$ cat src/rtl/deinterleaver_frame.sv
`default_nettype none
// ============================================================================
// Module   : deinterleaver_frame
// Purpose  : Buffers one interleaved frame, restores the original bit order
//            in a single cycle, and emits the bytes with valid/ready flow.
// Revision : 1.0 - initial release
// ============================================================================
module deinterleaver_frame #(
  parameter int DATABYTES = 8
) (
  input  logic       clk,
  input  logic       rst,
  input  logic [7:0] i_RX_Byte,
  input  logic       i_RX_En,
  output logic       o_RX_Ready,
  input  logic       i_Flush,
  output logic [7:0] o_TX_Byte,
  output logic       o_TX_Valid,
  input  logic       i_TX_Ready,
  output logic       o_Frame_Done,
  output logic       o_Busy
);

  localparam int             CW     = (DATABYTES > 1) ? $clog2(DATABYTES) : 1;
  localparam int             FW     = 8 * DATABYTES;
  localparam logic [CW-1:0]  c_LAST = CW'(DATABYTES - 1);

  typedef enum logic [1:0] {
    S_COLLECT = 2'd0,
    S_DEINT   = 2'd1,
    S_EMIT    = 2'd2
  } state_t;

  state_t          r_state;
  state_t          w_next;
  logic [CW-1:0]   r_rx_cnt;
  logic [CW-1:0]   r_tx_cnt;
  logic [FW-1:0]   r_in_flat;
  logic [FW-1:0]   r_out_flat;
  logic [FW-1:0]   w_deint;
  logic            r_done;
  logic            w_rx_fire;
  logic            w_rx_last;
  logic            w_tx_fire;
  logic            w_tx_last;

  assign o_RX_Ready   = (r_state == S_COLLECT);
  assign o_TX_Valid   = (r_state == S_EMIT);
  assign o_Busy       = (r_state != S_COLLECT);
  assign o_Frame_Done = r_done;
  assign o_TX_Byte    = (r_state == S_EMIT) ? r_out_flat[{r_tx_cnt, 3'b000} +: 8] : 8'h00;

  // Flush wins over every transfer in the same cycle.
  assign w_rx_fire = o_RX_Ready && i_RX_En && !i_Flush;
  assign w_rx_last = w_rx_fire && (r_rx_cnt == c_LAST);
  assign w_tx_fire = o_TX_Valid && i_TX_Ready && !i_Flush;
  assign w_tx_last = w_tx_fire && (r_tx_cnt == c_LAST);

  // Flat index f of the stored frame holds original bit D[f mod N][f div N].
  always_comb begin
    w_deint = '0;
    for (int b = 0; b < DATABYTES; b++) begin
      for (int i = 0; i < 8; i++) begin
        w_deint[b*8 + i] = r_in_flat[i*DATABYTES + b];
      end
    end
  end

  always_ff @(posedge clk or posedge rst) begin
    if (rst) begin
      r_state <= S_COLLECT;
    end else begin
      r_state <= w_next;
    end
  end

  always_comb begin
    w_next = r_state;
    if (i_Flush) begin
      w_next = S_COLLECT;
    end else begin
      case (r_state)
        S_COLLECT: if (w_rx_last) w_next = S_DEINT;
        S_DEINT:   w_next = S_EMIT;
        S_EMIT:    if (w_tx_last) w_next = S_COLLECT;
        default:   w_next = S_COLLECT;
      endcase
    end
  end

  always_ff @(posedge clk or posedge rst) begin
    if (rst) begin
      r_rx_cnt   <= '0;
      r_tx_cnt   <= '0;
      r_in_flat  <= '0;
      r_out_flat <= '0;
      r_done     <= 1'b0;
    end else begin
      r_done <= w_tx_last;
      if (i_Flush) begin
        r_rx_cnt <= '0;
        r_tx_cnt <= '0;
      end else begin
        if (w_rx_fire) begin
          r_in_flat[{r_rx_cnt, 3'b000} +: 8] <= i_RX_Byte;
          if (!w_rx_last) r_rx_cnt <= r_rx_cnt + 1'b1;
        end
        if (r_state == S_DEINT) begin
          r_out_flat <= w_deint;
          r_tx_cnt   <= '0;
        end
        if (w_tx_fire && !w_tx_last) r_tx_cnt <= r_tx_cnt + 1'b1;
        if (w_tx_last) r_rx_cnt <= '0;
      end
    end
  end

endmodule
`default_nettype wire

$ cat config.mk
export PLATFORM = asap7
export DESIGN_NAME = deinterleaver_frame
export DESIGN_NICKNAME = d
export VERILOG_FILES = /design/src/rtl/deinterleaver_frame.sv
export SDC_FILE = /design/constraint.sdc
export NUM_CORES = 1
export LEC_CHECK = 0
export BUFFER_PORTS_ARGS = -buffer_cell BUFx4_ASAP7_75t_R
export CAP_MARGIN = 20
export CORE_MARGIN = 1
export CORE_UTILIZATION = 45
export CORNER = TC
export CTS_CLUSTER_DIAMETER = 8
export DETAILED_ROUTE_END_ITERATION = 7
export PLACE_DENSITY_LB_ADDON = 0.3
export SLEW_MARGIN = 30
export SYNTH_ARGS = -nofsm -noshare
export SYNTH_HDL_FRONTEND = slang
export SYNTH_SLANG_ARGS = --single-unit
$ cat constraint.sdc
# times in ps, capacitances in fF
create_clock -name clk -period 420 [get_ports clk]
set_input_delay 0 -clock clk [delete_from_list [all_inputs] [get_ports clk]]
set_output_delay 0 -clock clk [all_outputs]
set_load 3 [all_outputs]
* Word-level counts from Yosys, hierarchy flattened *
Cells that the tools add are included.

cells by class
  add/sub/neg operators = 3
  equality and inequality tests = 7
  shift operators = 3
  mux-type cells = 13
  bitwise logic cells = 1
  reduce and logical (&&, ||, !) cells = 17

operators with widths
  cell                                                    count
  bitwise mux 64 bit                                      1
  variable shift 8 x 8 -> 64 bit (first input constant)   1
  indexed part select 64 x 7 -> 8 bit                     1
  indexed part select 8 x 8 -> 64 bit                     1
  two-way mux 3 bit                                       7
  two-way mux 8 bit                                       1
  negation 6 -> 8 bit                                     1
  AND reduction 2 bit                                     4
  logical AND 1 bit                                       7
  adder 3 x 1 -> 3 bit (second input constant)            2
  == test 3 bit (second input constant)                   2
  two-way mux 2 bit                                       3
  inequality test 3 x 2 -> 1 bit (second input constant)  2
  case mux 2 bit (3 select lines)                         1
  nonzero test 3 bit                                      2
  inequality test 3 x 1 -> 1 bit (second input constant)  1
  == test 2 x 1 -> 1 bit (second input constant)          1
  == test 2 bit (second input constant)                   1
  zero test 1 bit                                         2
  zero test 2 bit                                         1
  nonzero test 2 bit                                      1
  NOT 1 bit                                               1

storage, ports and cells
  register bits = 137
  input bits = 13
  output and inout bits = 12
  word-level logic and storage cells = 50

* Longest topological paths before layout *
Gate-level depths: netlist of the first run.

  depth after elaboration = 8
  gate-level depth with buffers = 7
  gate-level depth less buffers = 4

* Least setup slack after synthesis of the first run *
No wires, ideal clock.

  kind = register to register
  start point = register r_state[0]
  end point = register r_in_flat[33]
  library setup time = 18.8 ps
  data arrival time = 241.5 ps
  data required time = 401.2 ps
  slack = 159.7 ps
  stages on the path, launching flop included = 7
  path buffers = 2
  clock period less this slack = 260.3 ps
  cells stage by stage = DFFASRHQNx1 > NAND2x2 > OR5x1 > BUFx3 > BUFx4f > NAND2x1 > OA21x2

on the way
  word-level cells in the longest chain between the ends = 4

RTL lines
  item                                  line  RTL
  start, declared                       34    state_t r_state;
  start signal, assigned                73    r_state <= w_next;
  zero test 2 bit                       47    assign o_RX_Ready = (r_state == S_COLLECT);
  logical AND 1 bit (2 in series)       54    assign w_rx_fire = o_RX_Ready && i_RX_En && !i_Flush;
  AND reduction 2 bit (no source line)  n/a
  end signal, assigned by index         105   r_in_flat[{r_rx_cnt, 3'b000} +: 8] <= i_RX_Byte;
  end, declared                         38    logic [FW-1:0] r_in_flat;

No other way between the ends.
A chain may end at the register's enable or synchronous reset.

* Worst setup path after layout of the first run *
  start point = register r_tx_cnt[1]
  end point = output port o_TX_Byte[4]

on the way
  word-level cells in the longest chain between the ends = 2

RTL lines
  item                                 line  RTL
  start, declared                      37    logic [CW-1:0] r_tx_cnt;
  start signal, assigned               112   if (w_tx_fire && !w_tx_last) r_tx_cnt <= r_tx_cnt + 1'b1;
  indexed part select 64 x 7 -> 8 bit  51    assign o_TX_Byte = (r_state == S_EMIT) ? r_out_flat[{r_tx_cnt, 3'b000} +: 8] : 8'h00;
  two-way mux 8 bit                    51
  end, declared                        17    output logic [7:0] o_TX_Byte,

No other way between the ends.

==> results of run 1 <==
## synthesized netlist by cell type
library cell / count / area [µm²]
DFFASRHQNx1_ASAP7_75t_R: 137 / 51.9
OA21x2_ASAP7_75t_R: 87 / 8.88
NAND2x1_ASAP7_75t_R: 82 / 7.17
AND2x2_ASAP7_75t_R: 56 / 4.90
INVx1_ASAP7_75t_R: 55 / 2.41
AO21x1_ASAP7_75t_R: 43 / 3.76
AOI21x1_ASAP7_75t_R: 28 / 3.27
BUFx2_ASAP7_75t_R: 22 / 1.60
OR3x1_ASAP7_75t_R: 21 / 1.84
AND3x1_ASAP7_75t_R: 18 / 1.57
OA211x2_ASAP7_75t_R: 16 / 1.87
OAI21x1_ASAP7_75t_R: 11 / 1.28
AOI22x1_ASAP7_75t_R: 8 / 1.17
BUFx3_ASAP7_75t_R: 7 / 0.612
NOR2x1_ASAP7_75t_R: 5 / 0.437
BUFx6f_ASAP7_75t_R: 4 / 0.583
OR4x1_ASAP7_75t_R: 4 / 0.408
BUFx4f_ASAP7_75t_R: 3 / 0.350
OR5x1_ASAP7_75t_R: 3 / 0.350
BUFx12f_ASAP7_75t_R: 2 / 0.525
NAND2x2_ASAP7_75t_R: 2 / 0.292
AND4x1_ASAP7_75t_R: 1 / 0.102
AND5x2_ASAP7_75t_R: 1 / 0.292
INVx2_ASAP7_75t_R: 1 / 0.0583
OAI22x1_ASAP7_75t_R: 1 / 0.146
OR2x2_ASAP7_75t_R: 1 / 0.0875
TIEHIx1_ASAP7_75t_R: 1 / 0.0437
XNOR2x2_ASAP7_75t_R: 1 / 0.160
## worst min path at each step
stage	startpoint	endpoint	slack (ps)	depth (start not counted)
floorplan	i_RX_Byte[0]	r_in_flat[0]	11	1
global placement	rst	r_out_flat[17]	46	2
detailed placement	rst	r_out_flat[17]	46	2
CTS	i_RX_Byte[2]	r_in_flat[58]	0.3	4
global route	rst	r_tx_cnt[0]	1	6
finish	rst	r_tx_cnt[0]	4	6
## what timing repair did
item / 4_1_cts / 5_1_grt
endpoints found under the hold margin: 140 / 2
resized for setup: 0 / 0
endpoints found under the setup margin: 0 / 0
setup buffers: 0 / 0
hold buffers: 43 / 1
## layout make-up
class	count	area, µm²
clock inverters	7	0.612
clock buffers	25	4.88
multi-input cells	389	38.0
fillers	1025	94.4
repair buffers	81	7.20
inverters	56	2.51
flip-flops and latches	137	51.9
well taps	106	3.09
tie cells	137	5.99
## critical path: stages, from the launching register on
cell	delay (ps)
DFFASRHQNx1_ASAP7_75t_R	101
NOR2x1_ASAP7_75t_R	90
AOI22x1_ASAP7_75t_R	31
OA211x2_ASAP7_75t_R	45
BUFx4_ASAP7_75t_R	29
## cell usage in the layout (no fill, tap or decap), types with 11 or more instances in the layout
cell type,n
NAND2x1_ASAP7_75t_R,82
AND3x1_ASAP7_75t_R,18
OA211x2_ASAP7_75t_R,16
OR3x1_ASAP7_75t_R,21
BUFx10_ASAP7_75t_R,20
OA21x2_ASAP7_75t_R,87
AOI21x1_ASAP7_75t_R,28
BUFx4_ASAP7_75t_R,25
INVx1_ASAP7_75t_R,54
AND2x2_ASAP7_75t_R,56
OAI21x1_ASAP7_75t_R,11
DFFASRHQNx1_ASAP7_75t_R,137
AO21x1_ASAP7_75t_R,43
TIEHIx1_ASAP7_75t_R,137
BUFx2_ASAP7_75t_R,44
## flip-flops by register name, summed over array words and instances (netlist names)
name / cells
r_in_flat: 64
r_out_flat: 64
r_rx_cnt: 3
r_tx_cnt: 3
r_state: 2
o_Frame_Done: 1
## power groups by stage
stage	sequential, mW	clock [mW]	combinational (mW)
finish	0.365	0.402	0.108
global route	0.367	0.416	0.115
floorplan	0.371	0	0.0838
global placement	0.371	0	0.0955
CTS	0.365	0.403	0.106
detailed placement	0.372	0	0.0965
## per-layer routing
| layer | part of all wire [%] | vias to the layer above |
|---|---|---|
| M1 | - | 2318 |
| M2 | 36 | 3651 |
| M3 | 51 | 429 |
| M4 | 10 | 39 |
| M5 | 2.0 | 0 |
| M6 | 0 | 0 |
| M7 | 0 | - |
## logic make-up (layout without fill, tap and decap cells)
logic type             count (synthesis)  after routing  share of synthesized area, %
other                                  1            137                        0.0455
AND/OR/NAND/NOR                      194            194                          18.2
flip-flops                           137            137                          54.0
buffers and inverters                 94            169                          6.39
XOR/XNOR                               1              1                         0.167
AO/OA/AOI/OAI                        194            194                          21.2
==> results.txt, run 1 <==
- The flow ran to the end, and the final reports show no timing, DRC or antenna violations.
* Most Used Layer, Global Route: M2
- Counting tap cells, the placed design contains a total of 858 instances.
- The via count of the first global-routing pass was roughly 5700.
* Die outline area: between 200 and 300 µm²
- Maximum number of pins on one net before global-route repair: 51
- Die span in x: 16.6 µm
- The share of total power dissipated in the clock network is between 40% and 50%.
* CP Data Arrival Time: between 300 and 400 ps
- Final hold slack: approximately 4.2 ps
* Sequential fraction of the synthesis area: between 50% and 60%
- In the global route stage, overall resource usage came out at under 10%.
* Capturing element type of the critical path: output port
- In this run the power spent charging and discharging nets is between 200 and 250 µW.
- Using the TritonRoute via totals, the vias-per-cell ratio works out to about 7.
- CORE AREA: about 210 µm²
- Setup total negative slack on the finished layout was measured at 0 ps.
- P_leak: roughly 87 nW
* Flop and latch count out of synthesis: between 100 and 150
* Post-Route WL: slightly below 2000 µm
* Required time reported for the critical path endpoint: between 400 and 500 ps
- Initial standard-cell utilization of the core: between 40% and 50%
- Startpoint of the worst register-to-register path: r_rx_cnt[0]
* Worst setup path end: o_TX_Byte[4]
- Across the run, the number of max-cap violations was 0.
- Fraction of M2 tracks used by global routing: 20.9%
* Total of warnings raised by yosys: 1
- Final slew viol count: 0
- Setup repair after global routing left no endpoint under its margin.
- Global routing finished with a remaining overflow of 0.
* 1st-pass router iterations: 4
* Maximum achievable frequency: 2620 MHz
- Setup slack on the worst reg-to-reg path comes out at about 90 ps.
- Share of the cycle needed by the critical path after routing: 90.9%
- Switching part of the total: 26.2%
* Actual slew at the worst max-slew pin: 159 ps
* Worst R2R Path Depth: 5
- In this run the number of H-tree levels came out at 4.
- Int Power: about 650 µW
* Number of buffers created by CTS: 17
* Clock tree from TritonCTS: done
- The first global-routing pass estimated roughly 3100 µm of wire.
- Clock-pin slew was measured on the worst setup and hold paths at 14 ps.
- After layout, the minimum clock period comes to 382 ps.
- Fin nets: 832
- 25 I/O pins were placed.
* CTS sink count: around 140
- Length of routed M3 wiring: 990 µm
- The mapped netlist covers 96.1 µm².
- With fillers left out, the area of the finished cells amounts to approximately 110 µm².
- Critical register-to-register path endpoint: r_in_flat[25]
* M4 wirelength from detailed routing: 201 µm
- Number of I/O port buffers: 24
- In the global route stage, M3 resource usage came out at 17.9%.
- Measured along the y axis, the die boundary spans between 15 and 20 µm.
- The worst path meets setup with 38.0 ps of slack.
* Startpoint class of the critical path: flip-flop
* Class of the most critical hold timing path: in -> async
* Finished Layout Cells: ~940
- Clock skew on the completed layout was measured at around 5.1 ps.
- Setup violations remaining at the end of the flow were counted as 0.
* Crit Path Category: reg -> out
- Cells after Synth: approximately 620
- Synth cell types: 28
- Rel. slew slack: 50.2%
* Fraction of layout instances using a drive strength above 1: 33.5%
- Worst Setup SP: r_tx_cnt[1]
- Combinational logic is responsible for about 12% of the overall power.
* Placer congestion estimate: 0.564
* Maximum fanout along the worst path: 11
- Pre-CTS setup slack: ~110 ps
* Antenna Diode Count: 0
* Post-layout util: a little over half
- For this design the ratio of total power to cell area is between 7000 and 8000 nW/µm².
* ANT nets after route: 0
- For this run, global-route usage on M4 was measured as 1.67%.
* Relative area change from synthesis to final layout: 18.8%
- Clock network latency to the later pin of the worst-skew pair: ~84 ps
* Detailed-route DRC error count: 0
- Wire length on M2: 700 µm
- Total power: a little under 900 µW
- The initialized floorplan defines 53 standard-cell rows.
- After legalization and detailed placement, the total HPWL measured about 1200 µm.
- Via total after detailed routing: 6437
- Across the VDD grid, the largest voltage drop is 2.40 mV.
- Relative contribution of sequential cells to total power: a little over two fifths
- The longest clock path from root to sink contains 2 buffers.
* Final Hold Vio Count: 0
* Syn avg cell area: ~0.15 µm²
- Post-detailed-placement cell area: 105 µm²
* Iteration-0 DRC Markers: around 120
* Root cell of the clock tree: BUFx4_ASAP7_75t_R
* Average detailed-routed wire length per instance: slightly above 2 µm
Power figures use the tool's default switching activity.
==> run 2, diff against run 1 <==
--- a/config.mk
+++ b/config.mk
@@ -7,12 +7,15 @@
 export LEC_CHECK = 0
 export BUFFER_PORTS_ARGS = -buffer_cell BUFx4_ASAP7_75t_R
 export CAP_MARGIN = 20
+export CORE_ASPECT_RATIO = 1.5
 export CORE_MARGIN = 1
 export CORE_UTILIZATION = 45
 export CORNER = TC
 export CTS_CLUSTER_DIAMETER = 8
 export DETAILED_ROUTE_END_ITERATION = 7
+export MAX_ROUTING_LAYER = M5
 export PLACE_DENSITY_LB_ADDON = 0.3
+export SKIP_LAST_GASP = 1
 export SLEW_MARGIN = 30
 export SYNTH_ARGS = -nofsm -noshare
 export SYNTH_HDL_FRONTEND = slang
==> run 2 against run 1 <==
Against the previous run: via count down 3.4%; final area down 0.60%; clock-buffer cell count down 4; combinational power about the same; clock power down 7.7%; flip-flop and latch count unchanged; sequential power about the same; global-route usage up 3.1 points; critical path depth up 1; final cell count up 1.5%; routed wire length up 1.3%; register-to-register slack better by 2 ps; critical endpoint is now o_TX_Byte[6]; highest routed layer unchanged.
==> results.txt, run 2 (synthesized netlist as in run 1, its figures left out) <==
- Run status: complete, no violations
- TritonCTS created 17 clock buffers.
* CTS sink count: 137
- Measured on the finished design, the core utilization comes to between 50% and 60%.
- On the worst path, the slowest cell contributes a delay of between 90 and 100 ps.
* Actual slew at the worst max-slew pin: around 200 ps
* CP Data Arrival Time: ~370 ps
* Area of combinational cells with multiple inputs: ~38 µm²
- The signal on the critical path passes through INVx1 > AO21x1 > AOI22x1 > OA211x2 > BUFx4.
- The cell sitting at the root of the clock tree is a BUFx4_ASAP7_75t_R.
* Maximum number of pins on one net before global-route repair: a little over 80
- The worst-case IR drop observed on VDD is ~2.5 mV.
- Dpl hpwl: between 1000 and 1500 µm
* Startpoint class of the critical path: flip-flop
* Maximum fanout along the worst path: 24
* Cells resized by post-CTS repair: 0
- The floorplan step set the die height to between 15 and 20 µm.
- Of the total power, the share spent switching nets is 27.2%.
* Final Hold Vio Count: 0
- Before CTS, the worst setup slack after placement is about 110 ps.
- Top flop regs: r_in_flat (64), r_out_flat (64)
- The congestion estimate from routability-driven global placement came to between 0.6 and 0.7.
* Combinational cell fraction of total power: about 13%
- Int Power: 613 µW
* Maximum buffer depth of the clock tree: 2
* Iteration-0 DRC Markers: between 100 and 150
* Rel. slew slack: a little under two fifths
- In this run the count of I/O pins placed on the die edge is 25.
- Total grt overflow: 0
* Post-Route WL: around 2000 µm
- Setup clock skew after layout: between 6 and 7 ps
* Die span in x: around 14 µm
- Relative contribution of sequential cells to total power: 43.4%
- ANT nets after route: 0
* Sequential cell area: between 50 and 60 µm²
* Antenna Diode Count: 0
- After the last flow step, the layout net total stands at slightly above 800.
- Global-route usage over all layers: about an eighth
* Final hold slack: roughly 0.25 ps
- Die outline area: roughly 280 µm²
- The count of buffers added on input and output ports is 24.
- Average detailed-routed wire length per instance: just over 2 µm
* Final slew viol count: 0
* Maximum achievable frequency: about 2700 MHz
- Worst R2R Path Depth: 5
- P_sw: ~230 µW
* Capturing element type of the critical path: output port
- Clock network latency to the later pin of the worst-skew pair: approximately 86 ps
* CTS H-tree lvls: 4
* Via count of the first global-routing pass: roughly 6000
* Critical register-to-register path endpoint: r_in_flat[27]
- In the final layout, the share of cells above drive strength 1 is roughly a third.
- In this run the static leakage power is roughly 85 nW.
* Cell family with the largest share of critical-path delay: buffers and inverters
* Count of fill cells added during filler insertion: around 1000
* Via density per instance: 6.53
- Share of total power in the clock network: 44.1%
* Clock tree from TritonCTS: done
- In this run the worst hold path is classified as in -> async.
* Cell with the biggest individual delay on the critical path: INVx1_ASAP7_75t_R
- Required time reported for the critical path endpoint: between 400 and 500 ps
* 1st-pass router iterations: 4
* Slack of the worst reg-to-reg path: 93 ps
- The setup path with the least slack is of type reg -> out.
- The tool flagged a number of max-cap violations equal to 0.
- In the post-route analysis, the smallest setup slack over all paths is slightly below 50 ps.
- Cell row count: 65
- Share of the cycle needed by the critical path after routing: 88.2%
* Relative area change from synthesis to final layout: 18.1%
- Summed over all failing endpoints, the final setup total negative slack is 0 ps.
* CP Buf/Inv Count: 2
- The first global-routing pass estimated 3140 µm of wire.
* Power per cell area: between 7000 and 8000 nW/µm²
- Initial standard-cell utilization of the core: 46.1%
- RSZ-0062 raised after global routing: no
- Clock-pin slew on the worst setup and hold paths: ~15 ps
* Commonest cells after routing, fill and taps aside: DFFASRHQNx1_ASAP7_75t_R (137), TIEHIx1_ASAP7_75t_R (137), OA21x2_ASAP7_75t_R (87)
* Via total after detailed routing: ~6200
* Detailed-route DRC error count: 0
- Startpoint of the worst register-to-register path: r_rx_cnt[1]
* Time the final worst path needs with I/O delays and setup: about 370 ps
* CORE AREA: between 200 and 250 µm²
* Final-report setup violation count: 0
-- run 2: cell count changes in the layout (fill, tap and decap cells not counted), sizes merged --
| cell | change |
|---|---|
| BUF | -12 |
| INV | +2 |
-- run 2: worst max path at each step --
stage	from	end	slack [ps]	cells past startpoint
after detailed placement	r_rx_cnt[0]	r_in_flat[26]	113	4
after global placement	r_rx_cnt[0]	r_in_flat[29]	120	4
after floorplan	rst	o_Frame_Done	50	1
after CTS	r_tx_cnt[0]	o_TX_Byte[0]	48	5
after global routing	r_tx_cnt[0]	o_TX_Byte[6]	33	5
final	r_tx_cnt[0]	o_TX_Byte[6]	49	5
-- run 2: metal layers --
metal  wire length, µm  global-route usage, %  share of wire (%)  up-vias
M4                 153                   2.25                7.8       43
M5                  54                   2.90                2.8        0
M3                1080                   20.4                 55      314
M7                   0                      -                  0        -
M2                 665                   18.7                 34     3564
M6                   0                      -                  0        0
M1                   -                      -                  -     2300
-- run 2: cell type report --
cell class | count | share of cell area (%)
Sequential cell | 137 | 45.7
Tap cell | 130 | 3.34
Clock inverter | 9 | 0.681
Inverter | 56 | 2.21
Multi-Input combinational cell | 389 | 33.5
Clock buffer | 21 | 3.66
Tie cell | 137 | 5.28
Timing Repair Buffer | 73 | 5.63
-- run 2: tightest hold or removal path, stage by stage --
cell                delay [ps]
BUFx2_ASAP7_75t_R           15
BUFx2_ASAP7_75t_R           17
BUFx4_ASAP7_75t_R           24
BUFx2_ASAP7_75t_R           21
INVx4_ASAP7_75t_R            8
BUFx10_ASAP7_75t_R          31
-- run 2: metrics by stage --
| stage | power (mW) | std cells | area (µm²) |
|---|---|---|---|
| finish | 0.843 | 952 | 114 |
| global route | 0.864 | 952 | 114 |
| CTS | 0.844 | 949 | 113 |
| floorplan | 0.455 | 757 | 102 |
| detailed placement | 0.468 | 881 | 106 |
| global placement | 0.466 | 881 | 106 |
-- run 2: timing repair --
item	CTS	global route
endpoints found under the setup margin	0	0
hold endpoints to repair	129	8
hold buffers	38	3
setup buffers	0	0
-- run 2: power by group through the flow --
stage          clock (mW)  sequential (mW)  combinational (mW)
2_1_floorplan           0            0.371              0.0838
3_3_place_gp            0            0.372              0.0947
3_5_place_dp            0            0.372              0.0962
4_1_cts             0.374            0.366               0.104
5_1_grt             0.385            0.367               0.112
6_report            0.371            0.366               0.105
==> run 3, diff against run 2 <==
--- a/config.mk
+++ b/config.mk
@@ -5,8 +5,7 @@
 export SDC_FILE = /design/constraint.sdc
 export NUM_CORES = 1
 export LEC_CHECK = 0
-export BUFFER_PORTS_ARGS = -buffer_cell BUFx4_ASAP7_75t_R
-export CAP_MARGIN = 20
+export BUFFER_PORTS_ARGS = -buffer_cell BUFx2_ASAP7_75t_R
 export CORE_ASPECT_RATIO = 1.5
 export CORE_MARGIN = 1
 export CORE_UTILIZATION = 45
==> run 3 against run 2 <==
Against the previous run: global-route usage up 0.076 points; routed wire length up 2.2%; combinational power about the same; sequential share of layout area about the same; non-clock buffer count up 9; flip-flop and latch count unchanged; final cell count up 1.2%; highest routed layer unchanged; largest cell class unchanged; clock-buffer cell count down 1; critical endpoint is now o_TX_Byte[1]; setup slack better by 1.1 ps; register-to-register slack about the same; clock power up 1%; first-iteration DRC count up 21%.
==> results.txt, run 3 (synthesized netlist as in run 1, its figures left out) <==
- Post-Route WL: 2000 µm
- Time the final worst path needs with I/O delays and setup: between 300 and 400 ps
- The signal on the critical path passes through INVx1 > AO21x1 > AOI22x1 > OA211x2 > BUFx2.
- Max Cap Viol: 0
* Clock-pin slew on the worst setup and hold paths: about 16 ps
- Number of I/O port buffers: 24
- Worst Hold Endpoint: r_tx_cnt[1]
- Measured on the finished design, the core utilization comes to roughly 54%.
- Fraction of layout instances using a drive strength above 1: ~34%
- For this design the ratio of total power to cell area is about 7500 nW/µm².
- Class of the most critical hold timing path: in -> reg
- Setup clock skew after layout: 5.43 ps
- Startpoint of the worst register-to-register path: r_rx_cnt[0]
- Post-detailed-placement cell area: 105 µm²
- Worst R2R Path Depth: 5
- Via density per instance: ~6.6
- In this run the deepest clock path goes through 2 buffers.
* Length of routed M3 wiring: 1130 µm
* Longest individual stage delay on the worst path: about 95 ps
* CTS H-tree lvls: 4
- In the finished design, the share of the clock period the worst path needs comes to between 80% and 90%.
- Clock tree synthesis selected as its root buffer the cell BUFx4_ASAP7_75t_R.
- The count of endpoints failing hold in the final timing report was 0.
- Finished Layout Cells: between 900 and 1000
- Critical register-to-register path endpoint: r_in_flat[27]
- The total area inside the core boundary comes to around 210 µm².
- Final critical-path setup slack: around 50 ps
- The pre-antenna-repair detailed-routing pass consisted of 4 iterations.
* Via count of the first global-routing pass: 6000
* Top flop regs: r_in_flat (64), r_out_flat (64)
- Compared with the post-synthesis result, the final layout area differs by 18.2%.
- In this run the core area contains between 60 and 70 standard-cell rows.
* P_leak: about 84 nW
- The top cell types in the final layout, fill and taps aside, are DFFASRHQNx1_ASAP7_75t_R (137), TIEHIx1_ASAP7_75t_R (137), OA21x2_ASAP7_75t_R (87).
- The die is roughly 14 µm wide.
- In this run the remaining antenna-violating nets after routing total 0.
- The worst setup path is launched from a flip-flop.
* Setup TNS after final layout: 0 ps
- Maximum number of pins on one net before global-route repair: 58
- The startpoint identified for the worst hold timing path is i_Flush.
* Total power: ~850 µW
- The routed design uses between 100 and 150 µm of M4 wire.
* Die outline area: ~280 µm²
- Actual slew at the worst max-slew pin: a little over 200 ps
* Final-report setup violation count: 0
- For this configuration, the core starts out at a cell density of a little under half.
* Average detailed-routed wire length per instance: between 2 and 2.5 µm
- Required time reported for the critical path endpoint: between 400 and 500 ps
- Final hold slack: 6.73 ps
- I/O pin count: 25
- In this run the tightest slew margin relative to its limit is a little under two fifths.
* Total grt overflow: 0
- The number of setup buffers added after CTS is 0.
* Worst IR Drop VDD: about 2.6 mV
- DP Cell Count: between 800 and 900
- Post-layout instance area: about 110 µm²
- Slack of the worst reg-to-reg path: roughly 94 ps
- Global-route wire length before repair: ~3200 µm
- For this design, the sink count on the clock tree is ~140.
- The routed layout has approximately 6400 vias.
* Iteration-0 DRC Markers: between 150 and 200
- Wire length on M2: ~670 µm
- Timing analysis after detailed placement gives a worst setup slack of 111 ps.
* Clock tree from TritonCTS: done
- The HPWL after detailed placement is 1250 µm.
- The later pin in the worst-skew pair is clocked with a latency of between 80 and 90 ps.
- Measured along the y axis, the die boundary spans approximately 20 µm.
- CP Data Arrival Time: ~370 ps
* Global-route usage over all layers: around an eighth
- Hold path cells: 5
- Maximum fanout along the worst path: 24
* Maximum achievable frequency: 2710 MHz
* Number of buffers created by CTS: 17
* Placer congestion estimate: approximately 0.64
- Crit Path Category: reg -> out
* Fin nets: about 830
- The number of antenna diodes in the final layout is 0.
* Run status: complete, no violations
- For this design, the slowest cell found on the critical path is INVx1_ASAP7_75t_R.
- The number of pins with negative max-slew slack in the final report was 0.
- Setup repair after global routing left no endpoint under its margin.
- Detailed-route DRC error count: 0
* Cells resized by post-CTS repair: 0
- The worst setup path is captured at an output port.
-- run 3: layout make-up --
cell class / instances / area (µm²)
Fill cell: 1099 / 94.9
Sequential cell: 137 / 51.9
Multi-Input combinational cell: 389 / 38.0
Timing Repair Buffer: 82 / 6.30
Tie cell: 137 / 5.99
Clock buffer: 20 / 3.95
Tap cell: 130 / 3.79
Inverter: 56 / 2.51
Clock inverter: 12 / 1.09
-- run 3: power by group --
group | total [mW] | switching, mW | internal, mW
clock network | 0.375 | 0.167 | 0.208
registers | 0.366 | 0.0182 | 0.347
logic | 0.106 | 0.0545 | 0.0512
total | 0.847 | 0.240 | 0.607
-- run 3: worst max path at each step --
| stage | start | end | slack, ps | depth (start not counted) |
|---|---|---|---|---|
| final | r_tx_cnt[0] | o_TX_Byte[1] | 50 | 5 |
| after global routing | r_tx_cnt[0] | o_TX_Byte[6] | 37 | 5 |
| after CTS | r_tx_cnt[0] | o_TX_Byte[2] | 48 | 5 |
| after detailed placement | r_state[0] | r_in_flat[54] | 111 | 4 |
| after global placement | r_rx_cnt[0] | r_in_flat[30] | 120 | 4 |
| after floorplan | rst | o_Frame_Done | 50 | 1 |
-- run 3: worst max-delay path, delay by kind of cell, from the launching register on --
| kind | cells | cell delay, ps |
|---|---|---|
| AO/OA/AOI/OAI | 3 | 97 |
| buffers and inverters | 2 | 121 |
| flip-flops | 1 | 61 |
-- run 3: per-layer routing --
layer  track usage (%)  share of wire [%]  up-vias
M1                   -                  -     2320
M2                18.7                 34     3674
M3                21.2                 56      349
M4                1.72                7.2       39
M5                2.71                2.9        0
M6                   -                  0        0
M7                   -                  0        -
-- run 3: repair_timing --
item / in CTS / in global routing
hold endpoints to repair: 160 / 0
endpoints found under the setup margin: 0 / 0
hold buffers: 48 / 0
